--- src/rtl/game_ctrl.sv ---
// Game sequencer for the factorization game: start request, question-number
// handshake, answer countdown, judging, and the 4-bit STATE code for display.
module game_ctrl #(
  parameter int SEC_CYCLES = 50_000_000,
  parameter int ANSWER_SEC = 9,
  parameter int RESULT_SEC = 3,
  parameter int ROUNDS     = 5
) (
  input  logic       CLK,
  input  logic       RST,
  input  logic       BTN_1P,
  input  logic       OK,
  input  logic [3:0] NUM,
  input  logic       ANS_VALID,
  input  logic       ANS_CORRECT,
  output logic [3:0] STATE,
  output logic       READY_1P,
  output logic [3:0] Q_NUM,
  output logic [3:0] TIME_LEFT,
  output logic [3:0] SCORE,
  output logic [3:0] MISS,
  output logic [3:0] ROUND
);

  // Handshake: READY_1P is a one-cycle request; the ready stage answers with
  // OK (a level), and NUM is taken on the first OK cycle seen in WAIT_OK only.

  typedef enum logic [3:0] {
    S_IDLE    = 4'd0,
    S_ARM     = 4'd1,
    S_WAIT_OK = 4'd2,
    S_ANSWER  = 4'd4,
    S_DRAW    = 4'd6,
    S_GOOD    = 4'd8,
    S_OUCH    = 4'd9,
    S_WIN     = 4'd10,
    S_LOSE    = 4'd11
  } state_e;

  localparam int          TW          = (SEC_CYCLES > 1) ? $clog2(SEC_CYCLES) : 1;
  localparam logic [TW-1:0] TICK_LAST = TW'(SEC_CYCLES - 1);
  localparam logic [3:0]  ANSWER_SEC_4 = 4'(ANSWER_SEC);
  localparam logic [3:0]  RESULT_LAST  = 4'(RESULT_SEC - 1);
  localparam logic [3:0]  ROUNDS_4     = 4'(ROUNDS);

  state_e        state_q, state_d;
  logic          ready_q, ready_d;
  logic [3:0]    q_num_q, q_num_d;
  logic [3:0]    time_left_q, time_left_d;
  logic [3:0]    score_q, score_d;
  logic [3:0]    miss_q, miss_d;
  logic [3:0]    round_q, round_d;
  logic [3:0]    sec_q, sec_d;
  logic [TW-1:0] tick_cnt_q, tick_cnt_d;
  logic          btn_q;

  logic       btn_rise;
  logic       tick;
  logic [3:0] round_next;

  assign btn_rise   = BTN_1P & ~btn_q;
  assign tick       = (tick_cnt_q == TICK_LAST);
  assign round_next = round_q + 4'd1;

  always_comb begin
    state_d     = state_q;
    q_num_d     = q_num_q;
    time_left_d = time_left_q;
    score_d     = score_q;
    miss_d      = miss_q;
    round_d     = round_q;
    sec_d       = sec_q;
    tick_cnt_d  = '0;

    case (state_q)
      S_IDLE: begin
        if (btn_rise) begin
          score_d = 4'd0;
          miss_d  = 4'd0;
          round_d = 4'd0;
          state_d = S_ARM;
        end
      end
      S_ARM: state_d = S_WAIT_OK;
      S_WAIT_OK: begin
        if (OK) begin
          q_num_d     = NUM;
          time_left_d = ANSWER_SEC_4;
          state_d     = S_ANSWER;
        end
      end
      S_ANSWER: begin
        tick_cnt_d = tick ? '0 : tick_cnt_q + TW'(1);
        // An answer arriving on a tick cycle takes priority over the countdown.
        if (ANS_VALID) begin
          tick_cnt_d = '0;
          sec_d      = 4'd0;
          if (ANS_CORRECT) begin
            score_d = score_q + 4'd1;
            state_d = S_GOOD;
          end else begin
            miss_d  = miss_q + 4'd1;
            state_d = S_OUCH;
          end
        end else if (tick) begin
          if (time_left_q == 4'd1) begin
            time_left_d = 4'd0;
            miss_d      = miss_q + 4'd1;
            sec_d       = 4'd0;
            state_d     = S_OUCH;
          end else begin
            time_left_d = time_left_q - 4'd1;
          end
        end
      end
      S_GOOD, S_OUCH: begin
        tick_cnt_d = tick ? '0 : tick_cnt_q + TW'(1);
        if (tick) begin
          if (sec_q == RESULT_LAST) begin
            round_d = round_next;
            if (round_next == ROUNDS_4) begin
              if (score_q > miss_q)      state_d = S_WIN;
              else if (score_q < miss_q) state_d = S_LOSE;
              else                       state_d = S_DRAW;
            end else begin
              state_d = S_ARM;
            end
          end else begin
            sec_d = sec_q + 4'd1;
          end
        end
      end
      S_WIN, S_LOSE, S_DRAW: begin
        if (btn_rise) state_d = S_IDLE;
      end
      default: state_d = S_IDLE;
    endcase

    ready_d = (state_d == S_ARM);
  end

  always_ff @(posedge CLK or negedge RST) begin
    if (!RST) begin
      state_q     <= S_IDLE;
      ready_q     <= 1'b0;
      q_num_q     <= 4'd0;
      time_left_q <= 4'd0;
      score_q     <= 4'd0;
      miss_q      <= 4'd0;
      round_q     <= 4'd0;
      sec_q       <= 4'd0;
      tick_cnt_q  <= '0;
      btn_q       <= 1'b0;
    end else begin
      state_q     <= state_d;
      ready_q     <= ready_d;
      q_num_q     <= q_num_d;
      time_left_q <= time_left_d;
      score_q     <= score_d;
      miss_q      <= miss_d;
      round_q     <= round_d;
      sec_q       <= sec_d;
      tick_cnt_q  <= tick_cnt_d;
      btn_q       <= BTN_1P;
    end
  end

  assign STATE     = state_q;
  assign READY_1P  = ready_q;
  assign Q_NUM     = q_num_q;
  assign TIME_LEFT = time_left_q;
  assign SCORE     = score_q;
  assign MISS      = miss_q;
  assign ROUND     = round_q;

endmodule

--- config.mk ---
export PLATFORM = asap7
export DESIGN_NAME = game_ctrl
export DESIGN_NICKNAME = d
export VERILOG_FILES = /design/src/rtl/game_ctrl.sv
export SDC_FILE = /design/constraint.sdc
export NUM_CORES = 1
export LEC_CHECK = 0
export ABC_CLOCK_PERIOD_IN_PS = 510
export BUFFER_PORTS_ARGS = -buffer_cell BUFx3_ASAP7_75t_R
export CAP_MARGIN = 25
export CORE_MARGIN = 1.2
export CORE_UTILIZATION = 25
export CORNER = WC
export CTS_BUF_LIST = BUFx2_ASAP7_75t_R BUFx4_ASAP7_75t_R BUFx8_ASAP7_75t_R
export CTS_CLUSTER_DIAMETER = 5
export DETAILED_ROUTE_END_ITERATION = 6
export SLEW_MARGIN = 20
export SYNTH_ARGS = -nofsm -noshare
export SYNTH_HDL_FRONTEND = slang
export SYNTH_SLANG_ARGS = --single-unit
export TNS_END_PERCENT = 10
--- constraint.sdc ---
# times in ps, capacitances in fF
create_clock -name CLK -period 510 [get_ports CLK]
set_input_delay 76.5 -clock CLK [delete_from_list [all_inputs] [get_ports CLK]]
set_output_delay 76.5 -clock CLK [all_outputs]
set_load 0.5 [all_outputs]
# After elaboration in Yosys (flattened, before gate mapping)
# Cells that the tools add are included.
[word_totals]
regBits = 56
output_inout_bits = 25
elab_cells = 97
[op_classes]
addsub = 6
magnitude_cmp = 2
n_eq_ne = 25
n_mux = 39
bitwise = 2
n_reduce_logical = 13
[ops]
columns = ["operator", "n"]
rows = [
  ["two-way mux 4 bit", 29],
  ["two-way mux 26 bit", 2],
  ["one-hot mux 26 bit (2 select lines)", 1],
  ["one-hot mux 4 bit (2 select lines)", 5],
  ["adder 26 x 1 -> 26 bit, second input constant", 1],
  ["equality test 26 bit, second input constant", 1],
  ["one-hot mux 4 bit (6 select lines)", 1],
  ["inequality test 2 bit, second input constant", 9],
  ["adder 4 x 1 -> 4 bit, second input constant", 4],
  ["equality test 4 bit, second input constant", 4],
  ["equality test 4 x 1 -> 1 bit, second input constant", 3],
  ["equality test 4 x 3 -> 1 bit, second input constant", 3],
  ["AND reduction 4 bit", 3],
  ["AND reduction 5 bit", 2],
  ["inequality test 3 bit, second input constant", 3],
  ["equality test 4 x 2 -> 1 bit, second input constant", 2],
  ["nonzero test 2 bit", 4],
  ["> comparator 4 bit", 1],
  ["zero test 4 bit", 1],
  ["less-than comparator 4 bit", 1],
  ["subtractor 4 x 1 -> 4 bit, second input constant", 1],
  ["OR reduction 3 bit", 1],
  ["AND reduction 2 bit", 1],
  ["OR reduction 2 bit", 1],
  ["other kinds (3)", 3],
]

# Depth between registers and ports, before layout
# Gate-level depths: netlist of the first run.
[logic_depth]
word_depth = 8
mapped_depth = 8
depth_no_buf = 6

# Least setup slack after synthesis of the first run
# No wires, ideal clock.
[synth_timing]
path_type = "reg-to-reg"
startpoint = "register tick_cnt_q[1]"
endpoint = "register tick_cnt_q[25]"
arrival_time_ps = 497.5
slack_ps = -20.9
path_stages_with_launch = 9
n_path_buf = 2
synth_period_minus_slack_ps = 530.9
path_cell_list = "DFFASRHQNx1 > OR5x1 > BUFx3 > OR4x1 > BUFx3 > OR4x1 > OR3x1 > XNOR2x1 > AND2x4"
[synth_via]
elab_chain_len = 4
[synth_rtl]
columns = ["item", "line", "text"]
rows = [
  ["start: declaration", "54", "logic [TW-1:0] tick_cnt_q, tick_cnt_d;"],
  ["start signal: assignment", "163", "tick_cnt_q <= tick_cnt_d;"],
  ["adder 26 x 1 -> 26 bit or equality test 26 bit (tied branches)", "93, 117, 62", ""],
  ["two-way mux 26 bit (*)", "93, 117", ""],
  ["two-way mux 26 bit", "95", "if (ANS_VALID) begin"],
  ["one-hot mux 26 bit (2 select lines) (*)", "75", "case (state_q)"],
  ["via tick_cnt_d[25]", "54", ""],
]
# Mark *: on every way through the listed nets, which the timed path passes. The rest lies on a longest branch.
# A chain may end at the register's enable or synchronous reset.

# Final worst setup path of the first run
[layout_timing]
startpoint = "register tick_cnt_q[0]"
endpoint = "register tick_cnt_q[21]"
# Same word-level chain as after synthesis.

==> parameters.txt, run 1 <==
Parameter                              Value

Drt
  Number of search-and-repair iterations in the first detailed-routing pass    3
  Number of nets with antenna violations after routing    0
  Overall routed net length    1020 µm
  Drt wl/cell    1.78 µm
  Initial DRC Count    63
  Count of vias placed by the detailed router    3666
  Total DRC errors in the routed layout    0
  Vias/cell    6.38

CTS
  CTS tree    done
  Number of buffers created by CTS    5
  Clk sinks    56
  CTS HTree Levels    2
  Maximum buffer depth of the clock tree    2
  Clock-pin transition on the worst setup and hold timing paths    48 ps
  Master cell of the clock root buffer    BUFx4
  Post_cts resized    0
  Insertion delay of the later-clocked pin in the worst-skew pair    91 ps

Worst setup path
  Worst Path Arrival    564 ps
  Kind of critical path    flop to flop
  CP Capture Type    flop
  Startpoint Class    flop
  Data required time of the worst path    571 ps
  Maximum fanout encountered on the critical timing path    6
  Setup slack, reg-to-reg    7 ps

Cells and area
  Sequential cell area in the final layout    21.2 µm²
  Final-layout fill cell count    897
  Number of nets at the end of the flow    482
  Antenna cell count    0
  Share of the core filled with cells    0.313
  Area growth from synthesis to layout    23.0%
  Fraction of layout instances using a drive strength above 1    0.300
  Footprint of the multi-input gates    24.5 µm²

GRT
  Final global-route overflow total    0
  Number of global-route vias before repair    3459
  Wire length of the first global-routing pass    1660 µm
  Gr usage total    0.0474
  Pin count of the biggest net entering global routing    41

Yosys
  Number of instances in the synthesized netlist    351
  Mean Syn Cell Area    0.138 µm²
  Dominant combinational cell family by area after synthesis    simple AND/OR/NAND/NOR gates
  Area fraction of the dominant cell type after synthesis    0.437
  Area fraction in and, or, nand and nor cells after synthesis    0.326
  Number of warning messages in the yosys log    1
  Cell area after synthesis    48.6 µm²
  Biggest area contributors in the synthesized netlist    DFFASRHQNx1 (44%), AND3x1 (6.7%), NAND2x1 (5.9%), OR3x1 (4.1%), AND2x2 (4.0%)
  Synthesized-area fraction occupied by ao, oa, aoi and oai cells    0.136
  Library cells used by synthesis    35
  Largest area contributor in the netlist    DFFASRHQNx1
  Flops & latches, synth    56
  Share of async-settable or async-resettable flops after synthesis    1.00
  Xor/xnor cell area share of the yosys netlist    0.0432
  Synth Flop Type    DFFASRHQNx1
  Sequential fraction of the synthesis area    0.437
  Post-synthesis share of cell area spent on full adders, half adders and majority gates    0

Power
  Pwr/cell area    4860 nW/µm²
  Sequential share of power    0.431
  Internal power of the cells    186 µW
  Switching share of power    0.359
  Net Sw Power    104 µW
  LEAKAGE    0.644 µW
  Peak supply drop    0.00121 V
  Clock network fraction of design power    0.175
  Combinational power share    0.394

Flow run
  Max-cap violation count    0

STA
  Final critical-path required period    503 ps
  Unrepaired setup endpoints after global routing    true
  Worst relative slew slack    0.378
  Setup violation total in the final timing report    0
  Fin Setup TNS    0 ps
  Highest achievable clock rate    1990 MHz
  Setup ws final    7.03 ps
  Actual transition at the worst max-transition pin    199 ps
  Max-slew violations    0
  Share of the cycle needed by the critical path after routing    0.986
  Hold violation total from the final report    0
  Final Skew    9.01 ps

Placed design
  Pre-CTS setup slack    17.1 ps
  DP HPWL    797 µm
  Port Buffers    34
  GP Congestion    0.557

Floorplan
  Std-Cell Core Area    191 µm²
  Starting density of the core    0.254
  Ports placed on the boundary    35
  Die extent in y    16.3 µm
  Total die area    267 µm²
  Width of the chip    16.3 µm
  Core Rows    51

Worst hold path
  Hold Path Class    input pin to asynchronous set/reset pin

Status
  Status    finished, final reports clean
## flip-flops by register name, summed over array words and instances, names as in the netlist
name	count
tick_cnt_q	26
MISS	4
Q_NUM	4
ROUND	4
SCORE	4
STATE	4
TIME_LEFT	4
sec_q	4
READY_1P	1
btn_q	1
## path summary, 6_finish.rpt
check / start / end / cells after the start
max: tick_cnt_q[0] / tick_cnt_q[21] / 6
min: RST / MISS[2] / 1
max reg2reg: tick_cnt_q[0] / tick_cnt_q[21] / 6
min reg2reg: TIME_LEFT[3] / TIME_LEFT[3] / 1
max in group asynchronous: RST / tick_cnt_q[21] / 2
min in group CLK: BTN_1P / btn_q / 2
## stage by stage
stage / area (µm²) / power [µW] / std cells / hold slack, ps
after floorplan: 51.0 / 207 / 406 / 48.3
after global placement: 58.6 / 240 / 565 / 85.7
after detailed placement: 58.6 / 242 / 565 / 86.1
after CTS: 59.7 / 292 / 574 / 7.36
after global routing: 59.8 / 303 / 575 / 5.18
final: 59.8 / 290 / 575 / 5.45
## cell families (layout without fill, tap and decap cells)
logic type / count (synthesis) / in the layout
buf+inv: 54 / 121
simple gates: 170 / 170
other cells: 1 / 56
compound gates: 57 / 57
xor+xnor: 13 / 13
flops: 56 / 56
## per-layer routing
layer	wire length, µm	GRT usage	share of wire
M6	0	0	0
M7	0	0	0
M4	70	0.0117	0.068
M5	22	0.0114	0.022
M3	510	0.0974	0.50
M2	418	0.109	0.41
## power groups by stage
stage                     Combinational [µW]  Clock [µW]  Sequential, µW
after floorplan                         79.4           0             128
after global placement                   113           0             127
after detailed placement                 114           0             127
after CTS                                115        52.5             125
after global routing                     120        55.7             127
final                                    114        50.9             125
## cells in the final DEF, fill, tap and decap left out, types with 4 or more instances in the layout
master | synthesis | final
OR5x1 | 6 | 6
DFFASRHQNx1 | 56 | 56
BUFx3 | 4 | 35
NAND2x1 | 33 | 33
AOI21x1 | 4 | 4
AND4x1 | 8 | 8
TIEHIx1 | 1 | 56
XOR2x2 | 7 | 7
INVx1 | 41 | 41
AND2x2 | 22 | 22
AND5x1 | 4 | 4
BUFx4 | 0 | 5
OR4x1 | 13 | 13
AND3x1 | 37 | 37
OAI21x1 | 12 | 12
BUFx2 | 9 | 36
AO21x1 | 22 | 22
OR2x2 | 14 | 14
NOR2x1 | 5 | 5
OR3x1 | 23 | 23
XNOR2x2 | 5 | 5
## what timing repair did
item / 4_1_cts / 5_1_grt
endpoints found under the hold margin: 1 / 0
setup endpoints to repair: 0 / 4
setup buffers: 0 / 1
hold buffers: 1 / 0
## synthesized netlist by cell type (4+ instances only)
| cell type | instances |
|---|---|
| INVx1 | 41 |
| OR5x1 | 6 |
| AND2x2 | 22 |
| NAND2x1 | 33 |
| AO21x1 | 22 |
| OR2x2 | 14 |
| AOI21x1 | 4 |
| AND4x1 | 8 |
| XOR2x2 | 7 |
| AND3x1 | 37 |
| BUFx3 | 4 |
| OR4x1 | 13 |
| AND5x1 | 4 |
| OR3x1 | 23 |
| OAI21x1 | 12 |
| BUFx2 | 9 |
| DFFASRHQNx1 | 56 |
| XNOR2x2 | 5 |
| NOR2x1 | 5 |
## critical path: stages (launching register included)
cell and delay (ps):
DFFASRHQNx1 105, OR5x1 97, OR4x1 89, OR3x1 59
OR2x2 45, XOR2x2 51, AND2x2 28
## cell type report
| class | count | share of cell area |
|---|---|---|
| multi-input combinational | 240 | 0.410 |
| tie | 56 | 0.0410 |
| timing repair buffer | 72 | 0.0976 |
| inverter | 41 | 0.0300 |
| sequential | 56 | 0.355 |
| tap | 102 | 0.0498 |
| clock buffer | 5 | 0.00854 |
| clock inverter | 3 | 0.00781 |
Power figures use the tool's default switching activity.
==> run 2, diff against run 1 <==
HOLD_SLACK_MARGIN = 6.0   (was not set)
==> run 2 against run 1 <==
Against the previous run: non-clock buffer count increased by 1; via count up 0.46%; cell area increased by 0.12%; worst hold slack improved by 0.77 ps; clock-buffer cell count stayed put; register-to-register slack about the same; routed wire length is 0.39% higher; critical path type unchanged; critical endpoint unchanged; highest routed layer unchanged.
==> parameters.txt, run 2 (same netlist as run 1, synthesis figures left out) <==
Parameter                              Value

Worst setup path
  Startpoint Class    flop
  Worst Path Arrival    564 ps (about the same)
  Setup slack, reg-to-reg    7 ps (about the same)
  Kind of critical path    flop to flop
  Maximum fanout encountered on the critical timing path    6 (unchanged)
  Worst reg2reg path endpoint    tick_cnt_q[21]
  Family with the most delay on the worst path    simple AND/OR/NAND/NOR gates
  Data required time of the worst path    571 ps (about the same)
  CP Capture Type    flop
  Number of cell instances on the worst register-to-register path    6 (unchanged)
  Largest incremental delay on the critical path    105 ps (about the same)
  Worst-path cell with the longest stage delay    DFFASRHQNx1
  Worst R2R Start    tick_cnt_q[0]
  Number of buffers and inverters on the critical path    0 (unchanged)
  Cell-by-cell listing of the critical path    OR5x1, OR4x1, OR3x1, OR2x2, XOR2x2, AND2x2

Floorplan
  Die extent in y    16.3 µm (unchanged)
  Width of the chip    16.3 µm (unchanged)
  Core Rows    51 (unchanged)
  Total die area    267 µm² (unchanged)
  Starting density of the core    0.254 (unchanged)
  Ports placed on the boundary    35 (unchanged)
  Std-Cell Core Area    191 µm² (unchanged)

Cells and area
  Total non-filler cell area in the finished layout    59.8 µm² (+0.12%)
  Register ranked first by flip-flop count    tick_cnt_q
  Top library cells by usage in the layout, fill and taps aside    DFFASRHQNx1 (56), TIEHIx1 (56), INVx1 (41)
  Area growth from synthesis to layout    23.2%
  Flip-flop count of the largest register, all copies and words added    26 (unchanged)
  Antenna cell count    0 (unchanged)
  Fraction of layout instances using a drive strength above 1    0.302 (+0.00148)
  Number of nets at the end of the flow    483 (+0.21%)

STA
  Actual transition at the worst max-transition pin    202 ps (+2.92 ps)
  Final Skew    8.98 ps (-0.0333 ps)
  Share of the cycle needed by the critical path after routing    0.986 (about the same)
  Fin Setup TNS    0 ps (unchanged)
  Hold violation total from the final report    0 (unchanged)
  Highest achievable clock rate    1990 MHz (about the same)
  Max-slew violations    0 (unchanged)
  Setup violation total in the final timing report    0 (unchanged)
  Final critical-path required period    503 ps (-0.115 ps)
  Unrepaired setup endpoints after global routing    true
  Worst relative slew slack    0.369 (-0.00911)

CTS
  Clock-pin transition on the worst setup and hold timing paths    48 ps (about the same)
  Clk sinks    56 (unchanged)
  Maximum buffer depth of the clock tree    2 (unchanged)
  CTS HTree Levels    2 (unchanged)
  CTS tree    done
  Insertion delay of the later-clocked pin in the worst-skew pair    91 ps (about the same)
  Number of buffers created by CTS    5 (unchanged)
  Master cell of the clock root buffer    BUFx4
  Post_cts resized    0 (unchanged)

Worst hold path
  Hold Path Class    input pin to asynchronous set/reset pin

Power
  LEAKAGE    0.644 µW (+0.15%)
  Combinational power share    0.394 (about the same)
  Peak supply drop    0.00120 V (about the same)
  Clock network fraction of design power    0.175 (about the same)
  Switching share of power    0.358 (about the same)
  Pwr/cell area    4850 nW/µm² (-0.12%)
  Net Sw Power    104 µW (about the same)
  Internal power of the cells    186 µW (about the same)
  Sequential share of power    0.431 (about the same)

Drt
  Count of vias placed by the detailed router    3683 (+0.46%)
  Number of nets with antenna violations after routing    0 (unchanged)
  M2 wire length    418 µm (unchanged)
  Number of search-and-repair iterations in the first detailed-routing pass    6 (+3)
  DR WL M4    71 µm (+1.4%)
  Vias/cell    6.39 (+0.29%)
  Total DRC errors in the routed layout    0 (unchanged)
  Overall routed net length    1030 µm (+0.39%)
  Routed wire length on M3    510 µm (unchanged)
  Drt wl/cell    1.78 µm (+0.22%)
  Initial DRC Count    59 (-6.3%)

GRT
  Final global-route overflow total    0 (unchanged)
  Pin count of the biggest net entering global routing    41 (unchanged)
  Number of global-route vias before repair    3459 (unchanged)
  Wire length of the first global-routing pass    1660 µm (unchanged)
  Gr usage total    0.0474 (unchanged)

Flow run
  Max-cap violation count    0 (unchanged)

Placed design
  GP Congestion    0.557 (unchanged)
  DP HPWL    797 µm (unchanged)
  Port Buffers    34 (unchanged)
  Placed Area    58.6 µm² (unchanged)

Status
  Status    finished, final reports clean
[run 2: changes by cell type in the layout (fill, tap and decap cells not counted)]
cell,previous run,this run
BUFx2,36,37
[run 2: final cells by class]
type | count | area [µm²]
clock buffer | 5 | 0.510
clock inverter | 3 | 0.467
fill | 899 | 131
inverter | 41 | 1.79
multi-input combinational | 240 | 24.5
sequential | 56 | 21.2
tap | 102 | 2.97
tie | 56 | 2.45
timing repair buffer | 73 | 5.90
[run 2: through the flow]
stage | setup WS (ps) | power [µW] | std cells | hold WS (ps) | utilization
global route | -3.94 | 303 | 576 | 6.79 | 0.313
CTS | 7.11 | 292 | 574 | 7.36 | 0.312
detailed placement | 17.1 | 242 | 565 | 86.1 | 0.307
floorplan | -15.2 | 207 | 406 | 48.3 | -
finish | 7.15 | 290 | 576 | 6.21 | 0.313
global placement | 21.7 | 240 | 565 | 85.7 | 0.307
[run 2: worst max-delay path by stage]
stage / start / to / slack (ps) / cells past startpoint
final: tick_cnt_q[0] / tick_cnt_q[21] / 7 / 6
after global routing: tick_cnt_q[0] / tick_cnt_q[21] / -4 / 6
after CTS: tick_cnt_q[4] / tick_cnt_q[21] / 7 / 6
after detailed placement: tick_cnt_q[4] / tick_cnt_q[21] / 17 / 6
after global placement: tick_cnt_q[4] / tick_cnt_q[21] / 22 / 6
after floorplan: tick_cnt_q[0] / tick_cnt_q[25] / -15 / 8
[run 2: what timing repair did]
item                                    in CTS  in global routing
hold endpoints to repair                     1                  1
endpoints found under the setup margin       0                  4
hold buffers                                 1                  1
setup buffers                                0                  1
[run 2: metal layers]
layer	vias to the layer above	share of wire	GRT usage
M4	33	0.069	0.0117
M6	0	0	0
M1	1399	-	-
M7	-	0	0
M2	2039	0.41	0.109
M5	0	0.025	0.0114
M3	212	0.50	0.0974
[run 2: power groups by stage]
stage                     sequential, µW  clock, µW  combinational, µW
final                                125       50.9                114
after floorplan                      128          0               79.4
after global placement               127          0                113
after global routing                 127       55.7                120
after CTS                            125       52.5                115
after detailed placement             127          0                114
